==> src/rtl/lstm_y_stream_packer.sv <==
// Buffers LSTM y_out samples in a first-word-fall-through FIFO and streams them out with tlast every frame_len samples.
// One cycle from y_in_valid to m_tvalid; no upstream backpressure, so samples arriving while full (with no pop) are dropped and counted.
module lstm_y_stream_packer #(
    parameter int DATA_WIDTH = 16,
    parameter int DEPTH      = 16,
    localparam int CNT_WIDTH = $clog2(DEPTH) + 1
) (
    input  logic                  clk,
    input  logic                  rst,
    input  logic [DATA_WIDTH-1:0] y_in,
    input  logic                  y_in_valid,
    input  logic [15:0]           frame_len,
    output logic [DATA_WIDTH-1:0] m_tdata,
    output logic                  m_tvalid,
    input  logic                  m_tready,
    output logic                  m_tlast,
    output logic [CNT_WIDTH-1:0]  level,
    output logic [15:0]           overflow_count,
    input  logic                  overflow_clear
);
    localparam int PTR_W = $clog2(DEPTH);

    logic [DATA_WIDTH:0]  mem_q [DEPTH];
    logic [PTR_W-1:0]     wr_ptr_q, wr_ptr_d;
    logic [PTR_W-1:0]     rd_ptr_q, rd_ptr_d;
    logic [CNT_WIDTH-1:0] level_q, level_d;
    logic [15:0]          fcnt_q, fcnt_d;
    logic [15:0]          flen_q, flen_d;
    logic [15:0]          ovf_q, ovf_d;

    logic        empty, full, pop, push, drop, last_flag;
    logic [15:0] eff_len;

    assign empty = (level_q == '0);
    assign full  = (level_q == CNT_WIDTH'(DEPTH));
    assign pop   = !empty && m_tready;
    assign push  = y_in_valid && (!full || pop);
    assign drop  = y_in_valid && full && !pop;

    // A new frame takes its length from frame_len on the same cycle; later samples use the latched copy.
    always_comb begin
        eff_len = 16'd1;
        if (fcnt_q == 16'd0) begin
            if (frame_len != 16'd0) eff_len = frame_len;
        end else begin
            if (flen_q != 16'd0) eff_len = flen_q;
        end
    end

    assign last_flag = (fcnt_q == eff_len - 16'd1);

    always_comb begin
        wr_ptr_d = wr_ptr_q;
        rd_ptr_d = rd_ptr_q;
        level_d  = level_q;
        fcnt_d   = fcnt_q;
        flen_d   = flen_q;
        ovf_d    = ovf_q;
        if (push) begin
            wr_ptr_d = wr_ptr_q + PTR_W'(1);
            fcnt_d   = last_flag ? 16'd0 : fcnt_q + 16'd1;
            if (fcnt_q == 16'd0) flen_d = frame_len;
        end
        if (pop) rd_ptr_d = rd_ptr_q + PTR_W'(1);
        if (push && !pop)      level_d = level_q + CNT_WIDTH'(1);
        else if (!push && pop) level_d = level_q - CNT_WIDTH'(1);
        if (overflow_clear)                   ovf_d = 16'd0;
        else if (drop && ovf_q != 16'hFFFF)   ovf_d = ovf_q + 16'd1;
    end

    always_ff @(posedge clk) begin
        if (rst) begin
            wr_ptr_q <= '0;
            rd_ptr_q <= '0;
            level_q  <= '0;
            fcnt_q   <= '0;
            flen_q   <= '0;
            ovf_q    <= '0;
        end else begin
            wr_ptr_q <= wr_ptr_d;
            rd_ptr_q <= rd_ptr_d;
            level_q  <= level_d;
            fcnt_q   <= fcnt_d;
            flen_q   <= flen_d;
            ovf_q    <= ovf_d;
        end
    end

    always_ff @(posedge clk) begin
        if (!rst && push) mem_q[wr_ptr_q] <= {last_flag, y_in};
    end

    // Head entry is masked while empty so stale storage never reaches the stream after reset.
    assign m_tvalid       = !empty;
    assign m_tdata        = empty ? '0 : mem_q[rd_ptr_q][DATA_WIDTH-1:0];
    assign m_tlast        = !empty && mem_q[rd_ptr_q][DATA_WIDTH];
    assign level          = level_q;
    assign overflow_count = ovf_q;
endmodule

==> config.mk <==
export PLATFORM = asap7
export DESIGN_NAME = lstm_y_stream_packer
export DESIGN_NICKNAME = d
export VERILOG_FILES = /design/src/rtl/lstm_y_stream_packer.sv
export SDC_FILE = /design/constraint.sdc
export NUM_CORES = 1
export LEC_CHECK = 0
export BUFFER_PORTS_ARGS = -buffer_cell BUFx4_ASAP7_75t_R
export CAP_MARGIN = 5
export CORE_MARGIN = 1.5
export CORE_UTILIZATION = 34
export CORNER = BC
export CTS_BUF_LIST = BUFx4_ASAP7_75t_R
export DETAILED_ROUTE_END_ITERATION = 10
export GPL_ROUTABILITY_DRIVEN = 0
export HOLD_SLACK_MARGIN = 15.0
export PLACE_DENSITY = 0.56
export SYNTH_ARGS = -nofsm -noshare
export SYNTH_HDL_FRONTEND = slang
export SYNTH_SLANG_ARGS = --single-unit
==> constraint.sdc <==
# times in ps, capacitances in fF
create_clock -name clk -period 350 [get_ports clk]
set_input_delay 70 -clock clk [delete_from_list [all_inputs] [get_ports clk]]
set_output_delay 70 -clock clk [all_outputs]
set_load 10 [all_outputs]
==> results.cfg, run 1 <==
[sta]
finalSetupViolCount = 17
grt_setup_unrepaired = true
setup_ws_ps = -18.6
post-route-period-util_pct = 105
relSlewSlack_pct = 57.5
maxSlewViolCount = 0
tightest_slew_ps = 136
fmax_ghz = 2.71
fin_skew_ps = 6.07
timing.final.crit_period_ps = 369
finalHoldViolCount = 0
holdWs_ps = 22.3

[worst_setup_path]
cp_num_buf_inv = 5
r2r_start = fcnt_q[3]$_SDFFE_PP0P_
critical-path-max-stage-delay_ps = 50
path_class = reg -> out
cp_cell_sequence = BUFx6f -> BUFx12f -> BUFx12f -> BUFx16f -> NAND2x1 -> OA211x2 -> OR3x1 -> AND3x1 -> OA21x2 -> BUFx6f
reg2reg_slack_ps = 12
worst_ep_required_time_ps = 280
critPathSlowestCell = DFFHQNx3
cp-end-kind = output pin
worstPathArrival_ps = 299
path_max_fanout = 6
r2r_cells = 10
crit_family = buffers and inverters
cp_num_cells = 10
crit-reg2reg-capture = mem_q[15][16]$_DFFE_PP_
startpoint_type = register

[pwr]
p_int_mw = 3.52
leakage_nw = 193
p_comb_share_pct = 40.6
peakVddDrop_mv = 13.6
pwr-share-seq_pct = 36.2
powerDensity_nw_per_um2 = 18800
power_frac_clock_pct = 23.2
power_switching_mw = 1.69
swShare_pct = 32.5

[drt]
routed_via_density = 7.28
wl_per_cell_um = 2.40
m4_length_um = 410
drc_errors = 0
wl_m3_mm = 2.71
wirelength_mm = 5.69
via_count = 17300
first_iter_violations = 416
ant_nets = 0
wl_m2_mm = 2.41
firstDrtPassIters = 4

[synth]
netlist.area_leader.share_pct = 40.1
synth-async-reset-ratio_pct = 0
ys_seq_area_share_pct = 40.1
syn_nets = 2005
ys_warn_count = 1
synthTopCellsByArea = DFFHQNx1 40%, AO21x1 9.7%, NOR2x1 9.5%, OA211x2 7.8%, NAND2x1 6.1%
yosysTopAreaCell = DFFHQNx1
syn_area_per_cell_um2 = 0.125
yosys_register_bits = 337
ys_types = 45
synth_top_flop_cell = DFFHQNx1
syn_inst = 1967
synth.cell_area_um2 = 245

[global_route]
grt_pass1_wl_mm = 8.42
grtUsageTotal_pct = 7.32
gr-total-overflow = 0
grt_max_degree = 69
grt_pass1_vias = 15400

[finish]
area_delta_synth_final_pct = 13.0
diodes = 0
layout.nets = 2117
final_cells = 2371
drive_gt1_share_pct = 30.3

[hold_path]
hold_start = y_in[5]
holdPathEnd = mem_q[2][5]$_DFFE_PP_
hold_path_class = in -> reg
whs_path_depth = 2

[cts]
root_buffer = BUFx4
clk_latency_ps = 78
tritoncts = done
cts.clk_slew.worst_paths_ps = 13
clockBufferDepth = 3
cts_htree_levels = 2
numCtsBuffers = 60
clock_sinks = 337

[placement]
placed_cells = 2225
pre_cts_ws_ps = -11.5
io_buffer_count = 75
dp_hpwl_mm = 3.42

[floorplan]
die_width_um = 29.9
die_h_um = 29.9
ioPinCount = 76
initial_utilization_pct = 34.2
core_area_um2 = 717
dieArea_um2 = 891
row_count = 99

[outcome]
violations = setup timing
status = finished, violations left

[run]
cap_violations = 0
## stage by stage
| step | power (mW) | setup TNS [ps] | util, % | cell area (um2) |
|---|---|---|---|---|
| final | 5.22 | -201 | 38.6 | 277 |
| after global routing | 5.38 | -434 | 38.6 | 277 |
| after CTS | 5.19 | -266 | 38.2 | 274 |
| after detailed placement | 3.86 | -83.6 | 35.9 | 258 |
| after global placement | 3.85 | -78.8 | 35.9 | 258 |
| after floorplan | 3.54 | 0 | - | 245 |
## kinds of logic (layout without fill, tap and decap cells)
logic type / after synthesis / after routing / share of synthesized area (%)
adders and majority gates: 2 / 2 / 0.137
xor gates and xnor gates: 41 / 41 / 2.71
AOI/OAI and AO/OA: 523 / 523 / 22.3
and+or+nand+nor: 730 / 730 / 26.9
buffers and inverters: 334 / 490 / 7.89
DFF: 337 / 337 / 40.1
## cells in the final DEF (no fill, tap or decap), types with 9 or more instances in the layout
master and count:
NOR2x1 266, OR2x2 9, AND3x1 77, AND4x1 16, BUFx3 61, XNOR2x2 20, NAND2x2 10, OA211x2 164
BUFx4 156, OAI21x1 17, OR3x1 99, NAND2x1 163, AO21x1 273, BUFx12f 13, BUFx6f 33, OR4x1 14
DFFHQNx1 336, INVx1 188, AND2x2 52, XOR2x2 16, OA21x2 36, AO31x2 15, BUFx2 13
## power by group through the flow
stage	registers, mW	logic, mW	clock network (mW)
2_1_floorplan	1.93	1.62	0
3_5_place_dp	1.94	1.92	0
5_1_grt	1.90	2.20	1.29
6_report	1.89	2.12	1.21
4_1_cts	1.89	2.07	1.23
3_3_place_gp	1.94	1.92	0
## what timing repair did
item,4_1_cts,5_1_grt
pin swaps,35,26
gates cloned,10,9
setup buffers,5,4
hold endpoints to repair,9,25
endpoints found under the setup margin,17,18
hold buffers,7,6
resized for setup,60,28
## flip-flops by register name, indices dropped and copies added (netlist names), named ones only
register        count
rd_ptr_q            4
flen_q             16
wr_ptr_q            4
mem_q             272
overflow_count     16
level               5
fcnt_q             16
## metal layers
metal | share of wire [%] | vias to the layer above | track usage, %
M7 | 0 | - | 0
M6 | 0 | 0 | 0
M5 | 2.7 | 0 | 1.65
M4 | 7.2 | 140 | 1.65
M3 | 48 | 773 | 14.9
M2 | 42 | 9528 | 17.4
M1 | - | 6816 | -
## cell type report
| type | instances | area, um2 |
|---|---|---|
| multi-input cells | 1296 | 128 |
| flip-flops and latches | 337 | 98.3 |
| repair buffers | 195 | 24.4 |
| clock buffers | 97 | 9.90 |
| inverters | 189 | 8.28 |
| fillers | 3479 | 440 |
| clock inverters | 9 | 0.846 |
| well taps | 248 | 7.23 |
## how the worst max path moves through the flow
stage | end | slack (ps) | from
after floorplan | mem_q[0][16]$_DFFE_PP_ | 19 | frame_len[9]
after global placement | mem_q[15][16]$_DFFE_PP_ | -10 | frame_len[9]
after detailed placement | mem_q[15][16]$_DFFE_PP_ | -12 | frame_len[9]
after CTS | m_tdata[1] | -20 | register
after global routing | m_tdata[10] | -32 | register
final | m_tdata[15] | -19 | register
## cell usage after synthesis (all sizes together), types with 2 or more instances
cell	n
NAND3	4
XNOR2	24
AND4	21
DFFHQN	337
OA21	36
INV	189
AND3	78
AO31	15
XOR2	17
OAI22	3
AO22	2
NOR3	3
AOI211	3
OAI21	17
OA211	164
BUF	145
AO32	3
AO21	273
AOI21	4
OR4	14
OR2	9
OR5	4
NOR2	266
AND2	56
NAND2	173
OR3	101
## worst reg2reg max path, stage delays in order (launching register included)
cell and delay (ps):
DFFHQNx1 49, AND4x2 36, AND2x4 22, NAND2x1 27, OA21x2 31, OR4x1 31
XNOR2x1 19, OR3x1 21, OR5x2 58, BUFx3 24, OAI22x1 10
Note: power is estimated with default switching activity, not from simulation.
==> run 2: changes to the inputs <==
- CORE_UTILIZATION: 34 -> 51
- HOLD_SLACK_MARGIN: 15.0 -> default
- PLACE_DENSITY: 0.56 -> 0.75
==> run 2 against run 1 <==
  * The flow still finishes with violations (setup timing)
  * Register-to-register slack lost 4 ps
  * Global-route usage grew 2.6 points
  * Cell count shrank 4.9%
  * Sequential share of layout area grew 0.80 points
  * Clock skew shrank 0.41 ps
  * Clock-buffer cell count shrank 14
  * Sequential cell count is the same
  * Clock power shrank 9%
  * Highest routed layer unchanged
==> results.cfg, run 2 (synthesized netlist as in run 1, its figures left out) <==
[outcome]
status = finished, violations left
violations = setup timing

[pwr]
swShare_pct = 32.8
leakage_nw = 190
powerDensity_nw_per_um2 = 18800
pwr-share-seq_pct = 37.2
p_int_mw = 3.41
p_comb_share_pct = 41.2
peakVddDrop_mv = 13.4
power_mw = 5.08
power_switching_mw = 1.67
power_frac_clock_pct = 21.6

[sta]
tns_ps = -194
holdWs_ps = 8.49
relSlewSlack_pct = 57.8
finalHoldViolCount = 0
maxSlewViolCount = 0
timing.final.crit_period_ps = 365
setup_ws_ps = -15.3
finalSetupViolCount = 17
post-route-period-util_pct = 104
fin_skew_ps = 5.66
fmax_ghz = 2.74
tightest_slew_ps = 135
grt_setup_unrepaired = true

[worst_setup_path]
r2r_start = fcnt_q[7]$_SDFFE_PP0P_
worstPathArrival_ps = 295
worst_ep_required_time_ps = 280
r2r_cells = 11
cp-end-kind = output pin
startpoint_type = register
path_max_fanout = 7
path_class = reg -> out

[drt]
first_iter_violations = 456
routed_via_density = 7.65
via_count = 17200
wirelength_mm = 5.29
ant_nets = 0
wl_per_cell_um = 2.35
drc_errors = 0
firstDrtPassIters = 4

[cts]
clockBufferDepth = 3
hold_buffers = 0
numCtsBuffers = 57
clk_latency_ps = 79
root_buffer = BUFx4
tritoncts = done
cts_htree_levels = 2
cts.clk_slew.worst_paths_ps = 13
clock_sinks = 337

[floorplan]
ioPinCount = 76
die_width_um = 24.9
die_h_um = 24.9
core_area_um2 = 472
dieArea_um2 = 621
row_count = 80
initial_utilization_pct = 51.9

[finish]
final_cell_mix = 336 x DFFHQNx1, 273 x AO21x1, 266 x NOR2x1, 189 x INVx1, 168 x NAND2x1
diodes = 0
fin_util_pct = 57.3
final_cells = 2255
drive_gt1_share_pct = 29.1
area_delta_synth_final_pct = 10.5
top_register = mem_q
largest_register_ffs = 272
layout.nets = 2102
layout_commonest_cell = DFFHQNx1

[global_route]
grtUsageTotal_pct = 9.96
busiest_layer = M2
grt_pass1_vias = 15800
grt_util_m4_pct = 2.77
grt_pass1_wl_mm = 8.12
gr-total-overflow = 0
grtUsagem3_pct = 20.6
use_m2_pct = 23.0
grt_max_degree = 69

[hold_path]
hold_path_class = in -> reg
whs_path_depth = 2
hold_start = rst

[placement]
io_buffer_count = 75
placed_cells = 2136
dp_hpwl_mm = 3.24

[run]
cap_violations = 0
-- run 2: layout make-up --
type	instances	area, um2
Inverter	189	8.27
Timing Repair Buffer	183	22.7
Sequential cell	337	98.3
Multi-Input combinational cell	1296	128
Fill cell	2318	202
Clock buffer	83	8.47
Clock inverter	7	0.729
Tap cell	160	4.67
-- run 2: power groups by stage --
stage	registers (mW)	clock network [mW]	logic (mW)
finish	1.89	1.10	2.10
floorplan	1.93	0	1.62
global route	1.90	1.16	2.17
CTS	1.89	1.11	2.07
global placement	1.94	0	1.89
detailed placement	1.94	0	1.91
-- run 2: path summary, 6_finish.rpt --
| path | to | slack, ps |
|---|---|---|
| max | m_tdata[15] | -15 |
| min reg2reg | mem_q[15][16]$_DFFE_PP_ | 36 |
| min | level[4]$_SDFFE_PP0P_ | 8 |
| max reg2reg | mem_q[15][16]$_DFFE_PP_ | 8 |
-- run 2: per-stage QoR --
stage               worst slack [ps]  cell area, um2
floorplan                       18.8             245
global placement               -2.86             255
detailed placement             -6.97             255
CTS                            -15.7             270
global route                   -27.6             271
finish                         -15.3             271
-- run 2: timing repair --
| action | CTS | global route |
|---|---|---|
| setup buffers | 5 | 1 |
| setup endpoints to repair | 17 | 17 |
| pin swaps | 4 | 20 |
| gates resized for setup | 100 | 12 |
| cloned | 19 | 4 |
-- run 2: routing by layer --
metal	part of all wire, %	wire [um]
M4	11	598
M6	0	0
M3	49	2580
M2	37	1950
M7	0	0
M5	3.0	157
-- run 2: worst max-delay path, cell delays in order, from the launching register on --
cell,delay [ps]
DFFHQNx3,54
BUFx6f,20
BUFx12f,15
BUFx4f,19
NAND2x1,6
OA211x2,25
OR3x1,21
AND3x1,14
OA21x2,19
BUFx6f,17
==> run 3: changes to the inputs <==
- ABC_AREA: default -> 1
==> run 3 against run 2 <==
  * The run still ends with setup timing unresolved
  * Area after synthesis grew 2.2%
  * Clock power is essentially flat
  * Sequential share of layout area decreased by 0.61 points
  * Wire length grew 5.1%
  * Via count is 4.1% higher
  * Clock skew up 0.24 ps
  * Power decreased by 6.8%
  * Worst hold slack gained 11 ps
  * Global-route usage is 0.46 points higher
  * Critical path type unchanged
==> results.cfg, run 3 <==
[cts]
root_buffer = BUFx4
clockBufferDepth = 3
hold_buffers = 0
tritoncts = done
cts_htree_levels = 2
clk_latency_ps = 78
clock_sinks = 337
numCtsBuffers = 57
cts.clk_slew.worst_paths_ps = 14

[placement]
placed_cells = 2160
pre_cts_ws_ps = 3.62
dp_hpwl_mm = 3.41
place_area_um2 = 259
io_buffer_count = 75

[finish]
layout.nets = 2136
layout_commonest_cell = AO21x1
top_register = mem_q
diodes = 0
final_cells = 2291
final_cell_area_um2 = 276
final_cell_mix = 407 x AO21x1, 364 x NAND2x1, 329 x DFFHQNx1, 287 x OA21x2, 139 x BUFx4
largest_register_ffs = 272
drive_gt1_share_pct = 30.7
fin_util_pct = 57.0
area_delta_synth_final_pct = 9.98

[pwr]
power_mw = 4.74
powerDensity_nw_per_um2 = 17200
peakVddDrop_mv = 4.36
leakage_nw = 192

[synth]
ys_warn_count = 1
ys_seq_area_share_pct = 39.2
synth.cell_area_um2 = 251
synth_commonest_cells = 407 x AO21x1, 365 x NAND2x1, 337 x DFFHQNx1
synth_top_flop_cell = DFFHQNx1
netlist.area_leader.share_pct = 39.2
synthTopCellsByArea = DFFHQNx1 39%, AO21x1 14%, NAND2x1 13%, OA21x2 12%, BUFx2 4.0%
yosysTopAreaCell = DFFHQNx1
syn_area_per_cell_um2 = 0.125
syn_nets = 2038
ys_types = 32
yosys_register_bits = 337
syn_inst = 2000
synth_most_common_cell = AO21x1
synth-async-reset-ratio_pct = 0

[global_route]
grt_pass1_wl_mm = 8.66
grt_util_m4_pct = 2.75
use_m2_pct = 25.1
grtUsagem3_pct = 20.7
grt_pass1_vias = 16500
grt_max_degree = 41
gr-total-overflow = 0
busiest_layer = M2
grtUsageTotal_pct = 10.4

[worst_setup_path]
worst_ep_required_time_ps = 280
startpoint_type = register
path_max_fanout = 8
worstPathArrival_ps = 288
path_class = reg -> out
cp-end-kind = output pin

[drt]
wl_m2_mm = 2.11
ant_nets = 0
drc_errors = 0
wirelength_mm = 5.56
wl_m3_mm = 2.66
first_iter_violations = 263
via_count = 18000
firstDrtPassIters = 5
wl_per_cell_um = 2.43
routed_via_density = 7.84
m4_length_um = 644

[floorplan]
die_h_um = 25.2
initial_utilization_pct = 51.8
ioPinCount = 76
dieArea_um2 = 634
row_count = 81
core_area_um2 = 484
die_width_um = 25.2

[sta]
maxSlewViolCount = 0
finalHoldViolCount = 0
grt_setup_unrepaired = true
setup_ws_ps = -7.68
post-route-period-util_pct = 102
timing.final.crit_period_ps = 358
finalSetupViolCount = 17
relSlewSlack_pct = 59.0
fmax_ghz = 2.80
tns_ps = -70.4
holdWs_ps = 19.7
tightest_slew_ps = 131
fin_skew_ps = 5.90

[outcome]
violations = setup timing
status = finished, violations left

[run]
cap_violations = 0

[hold_path]
hold_path_class = in -> reg
-- run 3: cell types whose count changed after synthesis, moves of 14 or more --
cell | before | now
OA21x2 | 36 | 287
NAND2x1 | 170 | 365
OR3x1 | 99 | 2
AND3x1 | 77 | 34
OAI21x1 | 17 | 81
NOR2x1 | 266 | 83
AO21x1 | 273 | 407
INVx1 | 189 | 97
AND2x2 | 52 | 21
OA211x2 | 164 | 15
OR4x1 | 14 | 0
XNOR2x2 | 20 | 1
AO31x2 | 15 | 0
AOI21x1 | 4 | 48
-- run 3: area by class of cell --
class | count | area, um2
multi-input cells | 1416 | 137
flip-flops and latches | 337 | 98.4
fillers | 2436 | 208
clock inverters | 10 | 0.612
well taps | 162 | 4.72
inverters | 102 | 4.71
clock buffers | 80 | 8.16
repair inverters | 3 | 0.292
repair buffers | 181 | 21.8
-- run 3: power breakdown --
| group | switching (mW) | internal (mW) |
|---|---|---|
| clock | 0.530 | 0.547 |
| sequential | 0.105 | 1.68 |
| combinational | 0.992 | 0.877 |
-- run 3: final timing paths --
path,startpoint,to,slack [ps],depth (start not counted)
min reg2reg,overflow_count[15]$_SDFFE_PP0P_,overflow_count[15]$_SDFFE_PP0P_,38,1
max reg2reg,fcnt_q[4]$_SDFFE_PP0P_,mem_q[12][16]$_DFFE_PP_,12,16
max,register,m_tlast,-8,9
min,frame_len[13],flen_q[13]$_SDFFE_PP0P_,20,2
-- run 3: critical path, stage by stage (launching register included) --
cell,delay (ps)
DFFHQNx2,51
BUFx6f,21
BUFx16f,17
AO21x1,16
AO21x1,16
OA21x2,12
AO21x1,15
AO21x1,19
AOI21x1,15
BUFx6f,21
-- run 3: kinds of logic after synthesis --
| group | share of synthesized area (%) |
|---|---|
| AOI/OAI and AO/OA | 32.7 |
| xor gates and xnor gates | 1.22 |
| adders and majority gates | 0.134 |
| buffers and inverters | 6.16 |
| DFF | 39.2 |
| and+or+nand+nor | 20.6 |
-- run 3: repair_timing --
action                                 in CTS  in global routing
setup endpoints to repair                  17                 49
endpoints found under the hold margin       0                  0
gates cloned                               16                  1
gates resized for setup                    88                 16
setup buffers                              10                 14
pin swaps                                  18                 21
-- run 3: routing by layer --
layer  up-vias  part of all wire (%)
M6           6                 0.036
M2        9854                    38
M7           -                  0.36
M5           5                   2.2
M3        1061                    48
M1        6908                     -
M4         117                    12
